===== src/rtl/fetch_unit_if.sv =====
// fetch_unit_if: fetch-to-decode and instruction-memory signals of the fetch unit
interface fetch_unit_if;
  logic        stall;
  logic        jump_en;
  logic [7:0]  jump_addr;
  logic [7:0]  im_addr;
  logic [12:0] im_data;
  logic [12:0] instr;
  logic        instr_valid;
  logic [7:0]  instr_pc;
  logic        halted;
  modport master (
    input  stall, jump_en, jump_addr, im_data,
    output im_addr, instr, instr_valid, instr_pc, halted
  );
  modport slave (
    output stall, jump_en, jump_addr, im_data,
    input  im_addr, instr, instr_valid, instr_pc, halted
  );
endinterface


===== src/rtl/fetch_unit.sv =====
// fetch_unit: single-stage instruction fetch with stall, redirect and end-of-program halt
module fetch_unit #(
  parameter int LAST_ADDR = 24
) (
  input logic          clk,
  input logic          reset,
  fetch_unit_if.master bus
);
  typedef enum logic {FETCH, HALT} state_e;
  localparam logic [7:0] LAST = 8'(LAST_ADDR);
  state_e      state_q;
  logic [7:0]  pc_q;
  logic [12:0] ir_q;
  logic [7:0]  ir_pc_q;
  logic        valid_q;
  logic        halt_q;
  assign bus.im_addr     = pc_q;
  assign bus.instr       = ir_q;
  assign bus.instr_pc    = ir_pc_q;
  assign bus.instr_valid = valid_q;
  assign bus.halted      = halt_q;
  always_ff @(posedge clk) begin
    if (reset) begin
      state_q <= FETCH;
      pc_q    <= '0;
      ir_q    <= '0;
      ir_pc_q <= '0;
      valid_q <= 1'b0;
      halt_q  <= 1'b0;
    end else if (state_q == FETCH) begin
      if (bus.jump_en) begin
        pc_q    <= bus.jump_addr;
        valid_q <= 1'b0;
        if (bus.jump_addr > LAST) begin
          state_q <= HALT;
          halt_q  <= 1'b1;
        end
      end else if (!bus.stall) begin
        ir_q    <= bus.im_data;
        ir_pc_q <= pc_q;
        valid_q <= 1'b1;
        // PC parks on the last address instead of incrementing, so it never wraps
        if (pc_q == LAST) begin
          state_q <= HALT;
          halt_q  <= 1'b1;
        end else begin
          pc_q <= pc_q + 8'd1;
        end
      end
    end else begin
      valid_q <= 1'b0;
    end
  end
endmodule


===== src/flat_wrapper.sv =====
// flat-port wrapper written by rule: the top's interface ports become plain ports
module fetch_unit_flat 
#(
  parameter int LAST_ADDR = 24
)
  (clk, reset, bus_stall, bus_jump_en, bus_jump_addr, bus_im_data, bus_im_addr, bus_instr, bus_instr_valid, bus_instr_pc, bus_halted);
  fetch_unit_if bus_i ();
  input logic clk;
  input logic reset;
  input wire logic [$bits(bus_i.stall)-1:0] bus_stall;
  input wire logic [$bits(bus_i.jump_en)-1:0] bus_jump_en;
  input wire logic [$bits(bus_i.jump_addr)-1:0] bus_jump_addr;
  input wire logic [$bits(bus_i.im_data)-1:0] bus_im_data;
  output wire logic [$bits(bus_i.im_addr)-1:0] bus_im_addr;
  output wire logic [$bits(bus_i.instr)-1:0] bus_instr;
  output wire logic [$bits(bus_i.instr_valid)-1:0] bus_instr_valid;
  output wire logic [$bits(bus_i.instr_pc)-1:0] bus_instr_pc;
  output wire logic [$bits(bus_i.halted)-1:0] bus_halted;
  assign bus_i.stall = bus_stall;
  assign bus_i.jump_en = bus_jump_en;
  assign bus_i.jump_addr = bus_jump_addr;
  assign bus_i.im_data = bus_im_data;
  assign bus_im_addr = bus_i.im_addr;
  assign bus_instr = bus_i.instr;
  assign bus_instr_valid = bus_i.instr_valid;
  assign bus_instr_pc = bus_i.instr_pc;
  assign bus_halted = bus_i.halted;
  fetch_unit #(.LAST_ADDR(LAST_ADDR)) u_core (.clk(clk), .reset(reset), .bus(bus_i));
endmodule

===== config.mk =====
export PLATFORM = ihp-sg13g2
export DESIGN_NAME = fetch_unit_flat
export DESIGN_NICKNAME = d
export VERILOG_FILES = /design/src/rtl/fetch_unit_if.sv /design/src/rtl/fetch_unit.sv /design/src/flat_wrapper.sv
export SDC_FILE = /design/constraint.sdc
export NUM_CORES = 1
export LEC_CHECK = 0
export BUFFER_PORTS_ARGS = -buffer_cell sg13g2_buf_2
export CORE_AREA = 22 22 108 111
export DETAILED_ROUTE_END_ITERATION = 8
export DIE_AREA = 0 0 130 133
export PLACE_DENSITY_LB_ADDON = 0.08
export REMOVE_ABC_BUFFERS = 1
export SLEW_MARGIN = 20
export SYNTH_ARGS = -nofsm -noshare
export SYNTH_HDL_FRONTEND = slang
export SYNTH_SLANG_ARGS = --single-unit
export TNS_END_PERCENT = 20

===== constraint.sdc =====
create_clock -name clk -period 2 [get_ports clk]
set_clock_uncertainty 0.1 [all_clocks]
set_input_delay 0.1 -clock clk [delete_from_list [all_inputs] [get_ports clk]]
set_output_delay 0.1 -clock clk [all_outputs]
set_load 0.05 [all_outputs]

==> flow_summary.ini, run 1 <==
[sta]
max_freq_mhz = 725
period_needed_ps = 1380
worstMarginPinSlew_ps = 288
slew_headroom_pct = 88.5
finalSetupViolations = 0
rsz0062_at_grt = false
drv_fanout = 0
finalMaxSlewViolations = 0
fin_crit_sh_pct = 69.0
setup_ws_ps = 621
finalSetupTns_ps = 0
hold_viol = 0

[critical_path]
startpoint_type = input port
arrival_ps = 1370
r2r_start = u_core.bus.im_addr[1]
cp-startpoint = bus_jump_en
cp_max_fo = 8
worstSetupPathType = in2reg
end_kind = flop
required_ps = 1990

[min_path]
hold_class = in2reg
hp-start = bus_stall

[floorplanning]
tapCellCount = 0
pin_count = 56
dieWidth_um = 130
die_height_um = 133
core_area_mm2 = 0.00747
dieArea_mm2 = 0.0173
initial_core_util_pct = 37.9
rows = 23

[clock_network]
htree_levels = 3
clock_path_buffers = 2
clk_pin_slew_ps = 40
clkLatencyLatePin_ps = 210
root_buffer = buf_4
cts_resized = 0
cts_sinks = 32
cts_buffers = 9
cts_tree = done

[logic_synthesis]
synthSimpleGateAreaFrac_pct = 22.2
synth_comb_area_leader = simple AND/OR/NAND/NOR gates
synthCells = 181
synthFlopType = dfrbpq_1
synth_seq_cells = 32
synth_top_area_share_pct = 55.3
synth_area_mm2 = 0.00283
yosys-top-cells-area = dfrbpq_1 55%, nand2_1 12%, a21oi_1 11%
synth_compound_area_share_pct = 17.8
synth_cell_types = 21
synth_xor_area_share_pct = 0
synth_seq_area_share_pct = 55.3
yosys.area.top_type = dfrbpq_1
synthMuxAreaShare_pct = 0
yosysMostFrequentCell = nand2_1
syn_area_per_cell_um2 = 15.7
synthTopCellsByCount = 46 x nand2_1, 33 x a21oi_1, 32 x dfrbpq_1
ys.warnings.count = 1

[placed_design]
dpl_cell_area_mm2 = 0.00357
numPortBuffers = 55
dp_hpwl_um = 4880
place.gp.congestion = 0.546
pre_cts_slack_ps = 670
dp.cells = 270

[drt]
vias_per_cell = 5.21
num_vias = 1533
routed_wl_um = 6330
drtAntennaViolNets = 0
drtPass1Iterations = 4
wl_per_cell_um = 21.5
drc_errors = 0
drt_iter0_markers = 60

[global_route]
grt_max_degree = 9
grt_pass1_wl_um = 10100
antenna_found_initial = 0
grt_usage_pct = 5.33
gr-total-overflow = 0
first_global_vias = 1599

[final_layout]
syn2layout_area_growth_pct = 39.3
stdcell_area_mm2 = 0.00395
drive_above_1_share_pct = 22.1
stdcell_count = 294
fill_cells = 449
antenna_cells = 0
utilization_pct = 52.9
nets = 321

[power]
combPwrFrac_pct = 12.7
intPower_uw = 1130
peakVddDrop_mv = 9.71
power_switching_uw = 270
p_clk_share_pct = 22.0
leakage_uw = 0.236
cellPowerDensity_mw_per_mm2 = 355
seq_power_share_pct = 65.3
swShare_pct = 19.3

[flow_run]
drv_cap = 0

[status]
status = completed
[layer usage]
layer / GRT usage, % / wire length (um)
Metal5: 0 / 0
Metal4: 0 / 54
Metal3: 8.72 / 2900
Metal2: 13.2 / 3370
[power by group through the flow]
stage	clock network [uW]	logic (uW)	registers (uW)
floorplan	0	49.7	967
global placement	0	162	925
detailed placement	0	161	925
CTS	320	180	915
global route	348	196	918
finish	308	179	916
[cells in the final DEF, fill, tap and decap left out, drive strengths merged]
master,count
a21o,2
a21oi,34
a221oi,2
a22oi,5
and2,1
buf,79
dfrbpq,32
dlygate4sd3,15
inv,6
nand2,46
nand2b,5
nand3,2
nor2,9
nor2b,2
nor3,7
nor4,3
o21ai,9
or3,1
or4,2
tiehi,32
[through the flow]
step,hold slack (ps),total power (uW)
after floorplan,52.7,1020
after global placement,171,1090
after detailed placement,176,1090
after CTS,22.5,1420
after global routing,31.7,1460
final,35.2,1400
[critical path: stages]
cell and delay (ps):
dlygate4sd3_1 360, buf_2 110, nor3_1 260, buf_1 230, buf_1 150, nand2_1 70, a21oi_1 70
[registers in the layout, indices dropped and copies added, names as in the netlist]
signal / cells
u_core.bus.instr_valid: 1
u_core.state_q: 1
u_core.bus.im_addr: 8
u_core.bus.halted: 1
u_core.bus.instr_pc: 8
u_core.bus.instr: 13
[worst paths after layout]
path | endpoint | slack (ps) | cells after the start
worst min register to register | u_core.bus.instr[5] | 200 | 2
worst max-delay path | u_core.bus.instr[9] | 620 | 7
worst min-delay path | u_core.bus.instr_valid | 40 | 3
worst max register to register | u_core.bus.im_addr[5] | 660 | 5
[cell type report]
class	count	area, um^2	share of cell area (%)
multi-input cells	130	1130	28.7
repair buffers	85	853	21.6
flip-flops and latches	32	1570	39.7
inverters	6	32.7	0.827
tie cells	32	232	5.88
clock buffers	9	131	3.31
[logic make-up after synthesis]
group                  Yosys count
other                            1
buffers and inverters           18
AO/OA/AOI/OAI                   52
AND/OR/NAND/NOR                 78
flip-flops                      32
[repair_timing]
action / in CTS / in global routing
hold endpoints to repair: 19 / 0
hold buffers: 15 / 0
setup buffers: 0 / 0
(Power assumes the default switching activity.)
==> inputs of run 2 (changes only) <==
- ABC_AREA: unset -> 1
- CORE_AREA: 22 22 108 111 -> 22 22 110 113
- DIE_AREA: 0 0 130 133 -> 0 0 132 135
- clock period: 2 -> 1.18 ns (I/O delays scaled with it)
==> run 2 against run 1 <==
  * Area after synthesis increased by 5.4%
  * Clock power rose by 68%
  * Register-to-register slack lost 560 ps
  * Hold slack got worse by 21 ps
  * Global-route usage fell by 0.22 points
  * Combinational power is 130% higher
  * Routed wire length shrank 0.87%
  * Non-clock buffer count is 2 higher
  * Sequential power grew 74%
  * Design area is 5.8% higher
  * Via count down 0.85%
  * Sequential cell count is the same
  * Critical path type unchanged
  * Largest power group unchanged
==> flow_summary.ini, run 2 <==
[sta]
max_freq_mhz = 890
slew_headroom_pct = 92.2
fin_crit_sh_pct = 95.2
finalSetupViolations = 0
finalSetupTns_ps = 0
drv_fanout = 0
period_needed_ps = 1120
finalMaxSlewViolations = 0
worstMarginPinSlew_ps = 194
setup_ws_ps = 56.4
rsz0062_at_grt = false
hold_viol = 0

[critical_path]
cp_max_fo = 8
arrival_ps = 1120
path_cells = dlygate4sd3_1 -> buf_2 -> nor2_1 -> nand2_2 -> buf_8 -> buf_1 -> o21ai_1 -> a21oi_1
slowest_delay_ps = 360
critPathSlowestCell = dlygate4sd3_1
required_ps = 1170
reg2reg_to = u_core.bus.im_addr[6]
end_kind = flop
r2r_start = u_core.bus.im_addr[1]
r2r_cells = 6
r2r_setup_slack_ps = 100
startpoint_type = input port
worstSetupPathType = in2reg

[drt]
drc_errors = 0
vias_per_cell = 4.71
routed_wl_um = 6270
wl_per_cell_um = 19.4
drtPass1Iterations = 4
drt_iter0_markers = 30
num_vias = 1520
drtAntennaViolNets = 0

[floorplanning]
pin_count = 56
initial_core_util_pct = 39.1
dieWidth_um = 132
rows = 23
tapCellCount = 0
core_area_mm2 = 0.00764
dieArea_mm2 = 0.0178
die_height_um = 135

[global_route]
grt_usage_pct = 5.11
grt_pass1_wl_um = 9840
first_global_vias = 1605
antenna_found_initial = 0
gr-total-overflow = 0
grt_max_degree = 9

[clock_network]
cts_tree = done
clock_path_buffers = 2
cts_sinks = 32
clk_pin_slew_ps = 40
htree_levels = 3
root_buffer = buf_4
clkLatencyLatePin_ps = 220
cts_buffers = 9

[power]
cellPowerDensity_mw_per_mm2 = 601
combPwrFrac_pct = 16.3
swShare_pct = 21.0
leakage_uw = 0.234
intPower_uw = 1980
power_switching_uw = 528
seq_power_share_pct = 63.1
peakVddDrop_mv = 6.50
p_clk_share_pct = 20.6

[logic_synthesis]
synthFlopType = dfrbpq_1
syn_area_per_cell_um2 = 14.6
synthCells = 204
synth_seq_area_share_pct = 52.5
synth_cell_types = 23
synth_seq_cells = 32
synth_area_mm2 = 0.00299
yosys.area.top_type = dfrbpq_1
synth_top_area_share_pct = 52.5
yosys-top-cells-area = dfrbpq_1 52%, a21oi_1 9.4%, o21ai_1 7.6%
synthTopCellsByCount = 32 x dfrbpq_1, 31 x a21oi_1, 31 x nand2_1
yosysMostFrequentCell = dfrbpq_1
ys.warnings.count = 1

[min_path]
min_to = u_core.bus.im_addr[0]
hold_class = in2reg
hp-start = bus_jump_addr[0]
holdPathStages = 5

[final_layout]
multiInputGateArea_mm2 = 0.00115
nets = 350
largest_reg_flops = 13
drive_above_1_share_pct = 27.2
fill_cells = 468
syn2layout_area_growth_pct = 39.8
final_common_cell = buf_2
stdcell_area_mm2 = 0.00418
final_cell_mix = 57 x buf_2, 32 x tiehi, 31 x a21oi_1
seq_area_mm2 = 0.00157
antenna_cells = 0

[placed_design]
place.gp.congestion = 0.515
dp_hpwl_um = 5010
numPortBuffers = 55
dpl_cell_area_mm2 = 0.00380
pre_cts_slack_ps = 83.8

[status]
status = completed

[flow_run]
drv_cap = 0
==> run 2: cell types whose count changed after synthesis, sizes merged, moves of 4 or more <==
cell / previous run / this run
inv: 6 / 34
a22oi: 5 / 1
buf: 12 / 8
nand2: 46 / 38
nor3: 7 / 1
o21ai: 9 / 25
nor2: 9 / 14
==> run 2: metal layers <==
layer / vias to the layer above / share of wire [%] / GRT usage, % / wire, um
Metal4: 0 / 0.11 / 0 / 7
Metal1: 882 / - / - / -
Metal5: - / 0 / 0 / 0
Metal2: 632 / 52 / 12.3 / 3260
Metal3: 6 / 48 / 8.63 / 3000
==> run 2: what timing repair did <==
item                                    in CTS  in global routing
gates resized for setup                      0                  3
hold buffers                                14                  0
hold endpoints to repair                    14                  0
setup buffers                                0                  1
endpoints found under the setup margin       0                  3
==> run 2: logic make-up (layout without fill, tap and decap cells) <==
family / after synthesis / after routing / synth area share [%]
buffers and inverters: 42 / 130 / 8.80
XOR/XNOR: 3 / 3 / 1.46
flip-flops: 32 / 32 / 52.5
AND/OR/NAND/NOR: 68 / 68 / 19.2
AO/OA/AOI/OAI: 58 / 58 / 17.8
other: 1 / 32 / 0.243
==> run 2: layout make-up <==
class	instances	share of cell area, %
repair buffers	87	21.4
multi-input cells	129	27.6
inverters	34	4.65
clock buffers	9	3.13
tie cells	32	5.56
flip-flops and latches	32	37.6
==> run 2: critical path, delay by kind of cell <==
| family | cells | cell delay [ps] |
|---|---|---|
| compound gates | 2 | 160 |
| buf+inv | 4 | 690 |
| simple gates | 2 | 220 |
==> run 2: how the worst max path moves through the flow <==
stage,endpoint,startpoint,slack [ps],cells after the start
detailed placement,u_core.bus.im_addr[6],u_core.bus.im_addr[0],80,6
floorplan,u_core.bus.im_addr[6],u_core.bus.im_addr[0],30,6
finish,u_core.bus.instr[0],bus_stall,60,8
global placement,u_core.bus.im_addr[6],u_core.bus.im_addr[2],90,6
global route,u_core.bus.im_addr[5],u_core.bus.im_addr[1],2,8
CTS,u_core.bus.instr[8],bus_stall,60,8
==> run 2: power by group through the flow <==
stage / Clock (uW) / Combinational (uW) / Sequential (uW)
final: 516 / 410 / 1590
after global routing: 575 / 449 / 1590
after CTS: 538 / 415 / 1580
after detailed placement: 0 / 386 / 1600
after global placement: 0 / 385 / 1600
after floorplan: 0 / 127 / 1710
==> run 2: stage by stage <==
stage / cells / total power, uW / utilization, % / hold slack, ps
3_5_place_dp: 299 / 1990 / 49.8 / 167
6_report: 323 / 2510 / 54.7 / 13.9
5_1_grt: 323 / 2620 / 54.7 / 35.3
3_3_place_gp: 299 / 1980 / 49.8 / 164
4_1_cts: 322 / 2540 / 54.5 / 6.25
2_1_floorplan: 227 / 1840 / - / 11.7
==> inputs of run 3 (changes only) <==
- BUFFER_PORTS_ARGS: -buffer_cell sg13g2_buf_2 -> -buffer_cell sg13g2_buf_4
- CORE_AREA: 22 22 110 113 -> 25 25 113 116
- DIE_AREA: 0 0 132 135 -> 0 0 138 141
==> run 3 against run 2 <==
  * Hold slack hardly changed
  * Final cell count grew 0.31%
  * Critical path depth unchanged
  * Routed wire length grew 5.5%
  * Combinational power grew 10%
  * Sequential cell count is the same
  * Non-clock buffer count rose by 1
  * Global-route usage decreased by 0.26 points
  * Sequential share of layout area is 2.5 points lower
  * Clock-buffer cell count is the same
  * Clock power up 1%
  * Fmax is 1.7% higher
  * Highest routed layer unchanged
==> flow_summary.ini, run 3 (synthesis results as in run 2) <==
[floorplanning]
core_area_mm2 = 0.00760
dieArea_mm2 = 0.0195
initial_core_util_pct = 39.3
die_height_um = 141
rows = 23
tapCellCount = 0
pin_count = 56
dieWidth_um = 138

[power]
total_power_uw = 2570
intPower_uw = 2030
leakage_uw = 0.220
cellPowerDensity_mw_per_mm2 = 574
power_switching_uw = 539
seq_power_share_pct = 62.0
combPwrFrac_pct = 17.7
peakVddDrop_mv = 4.50
p_clk_share_pct = 20.4
swShare_pct = 21.0

[drt]
wl_per_cell_um = 20.4
routed_wl_um = 6610
num_vias = 1561
drt_iter0_markers = 110
vias_per_cell = 4.82
drc_errors = 0
drtPass1Iterations = 4
drtAntennaViolNets = 0

[global_route]
grt_max_degree = 9
grt_pass1_wl_um = 10300
antenna_found_initial = 0
grt_usage_pct = 4.85
gr-total-overflow = 0
first_global_vias = 1627

[final_layout]
nets = 351
drive_above_1_share_pct = 27.2
largest_reg_flops = 13
fill_cells = 447
final_cell_mix = 65 x buf_4, 32 x tiehi, 31 x nand2_1, 31 x a21oi_1
utilization_pct = 58.9
syn2layout_area_growth_pct = 49.8
antenna_cells = 0
final_common_cell = buf_4

[sta]
drv_fanout = 0
setup_ws_ps = 75.5
slew_headroom_pct = 92.4
period_needed_ps = 1100
rsz0062_at_grt = true
finalSetupViolations = 0
finalMaxSlewViolations = 0
finalSetupTns_ps = 0
hold_viol = 0
worstMarginPinSlew_ps = 191
max_freq_mhz = 905
fin_crit_sh_pct = 93.6

[status]
status = completed

[critical_path]
critPathSlowestCell = dlygate4sd3_1
slowest_delay_ps = 360
startpoint_type = input port
cp_max_fo = 8
required_ps = 1180
path_cells = dlygate4sd3_1 -> buf_4 -> nor2_1 -> nand2_2 -> buf_2 -> buf_2 -> o21ai_1 -> a21oi_1
end_kind = flop
reg2reg_to = u_core.bus.im_addr[7]
path_common_cell = buf_2
worstSetupPathType = in2reg
r2r_setup_slack_ps = 130
cp-startpoint = bus_jump_en
r2r_start = u_core.bus.im_addr[7]
arrival_ps = 1110
r2r_cells = 9

[clock_network]
root_buffer = buf_4
postCtsSetupRepairBufs = 0
clkLatencyLatePin_ps = 220
clk_pin_slew_ps = 40
htree_levels = 3
clock_path_buffers = 2
cts_buffers = 9
cts_tree = done
cts_sinks = 32

[min_path]
hp-start = bus_jump_addr[3]
min_to = u_core.bus.im_addr[3]
hold_class = in2reg
holdPathStages = 5

[placed_design]
pre_cts_slack_ps = 105
place.gp.congestion = 0.482
numPortBuffers = 55
dp_hpwl_um = 5120

[flow_run]
drv_cap = 0
==> run 3: changes by cell type in the layout (fill, tap and decap cells not counted), sizes merged <==
cell / change
dlygate4sd3: +2
buf: -1
==> run 3: power by group through the flow <==
stage | Clock [uW] | Sequential, uW | Combinational (uW)
after floorplan | 0 | 1710 | 127
after global placement | 0 | 1600 | 422
after detailed placement | 0 | 1600 | 423
after CTS | 541 | 1590 | 458
after global routing | 578 | 1600 | 496
final | 523 | 1590 | 453
==> run 3: layout make-up <==
cell class,instances,area [um^2],share of cell area (%)
Sequential cell,32,1570,35.1
Timing Repair Buffer,88,1200,26.7
Multi-Input combinational cell,129,1150,25.7
Tie cell,32,232,5.19
Inverter,34,194,4.34
Clock buffer,9,131,2.92
==> run 3: worst max path at each step <==
stage / to / cells after the start / slack, ps
floorplan: u_core.bus.im_addr[6] / 6 / 30
global placement: u_core.bus.im_addr[7] / 7 / 90
detailed placement: u_core.bus.im_addr[7] / 10 / 110
CTS: u_core.bus.instr[4] / 8 / 70
global route: u_core.bus.im_addr[7] / 9 / -10
finish: u_core.bus.instr[8] / 8 / 80
==> run 3: stage by stage <==
stage          std cells  area, um^2  hold WS (ps)
2_1_floorplan        227        3140          11.7
3_3_place_gp         299        4080           167
3_5_place_dp         299        4080           169
4_1_cts              324        4470          4.70
5_1_grt              324        4480          19.3
6_report             324        4480          13.7
==> run 3: metal layers <==
layer / vias up / global-route usage [%] / share of wire, % / wire [um]
Metal4: 0 / 0 / 0.73 / 48
Metal5: - / 0 / 0 / 0
Metal1: 883 / - / - / -
Metal2: 658 / 12.2 / 54 / 3600
Metal3: 20 / 7.70 / 45 / 2970
==> run 3: repair_timing <==
action | 4_1_cts | 5_1_grt
gates resized for setup | 0 | 4
setup endpoints to repair | 0 | 9
hold buffers | 16 | 0
hold endpoints to repair | 16 | 0
==> run 3: worst max-delay path, delay by kind of cell <==
family | cells | cell delay (ps)
buf+inv | 4 | 710
simple gates | 2 | 190
compound gates | 2 | 140
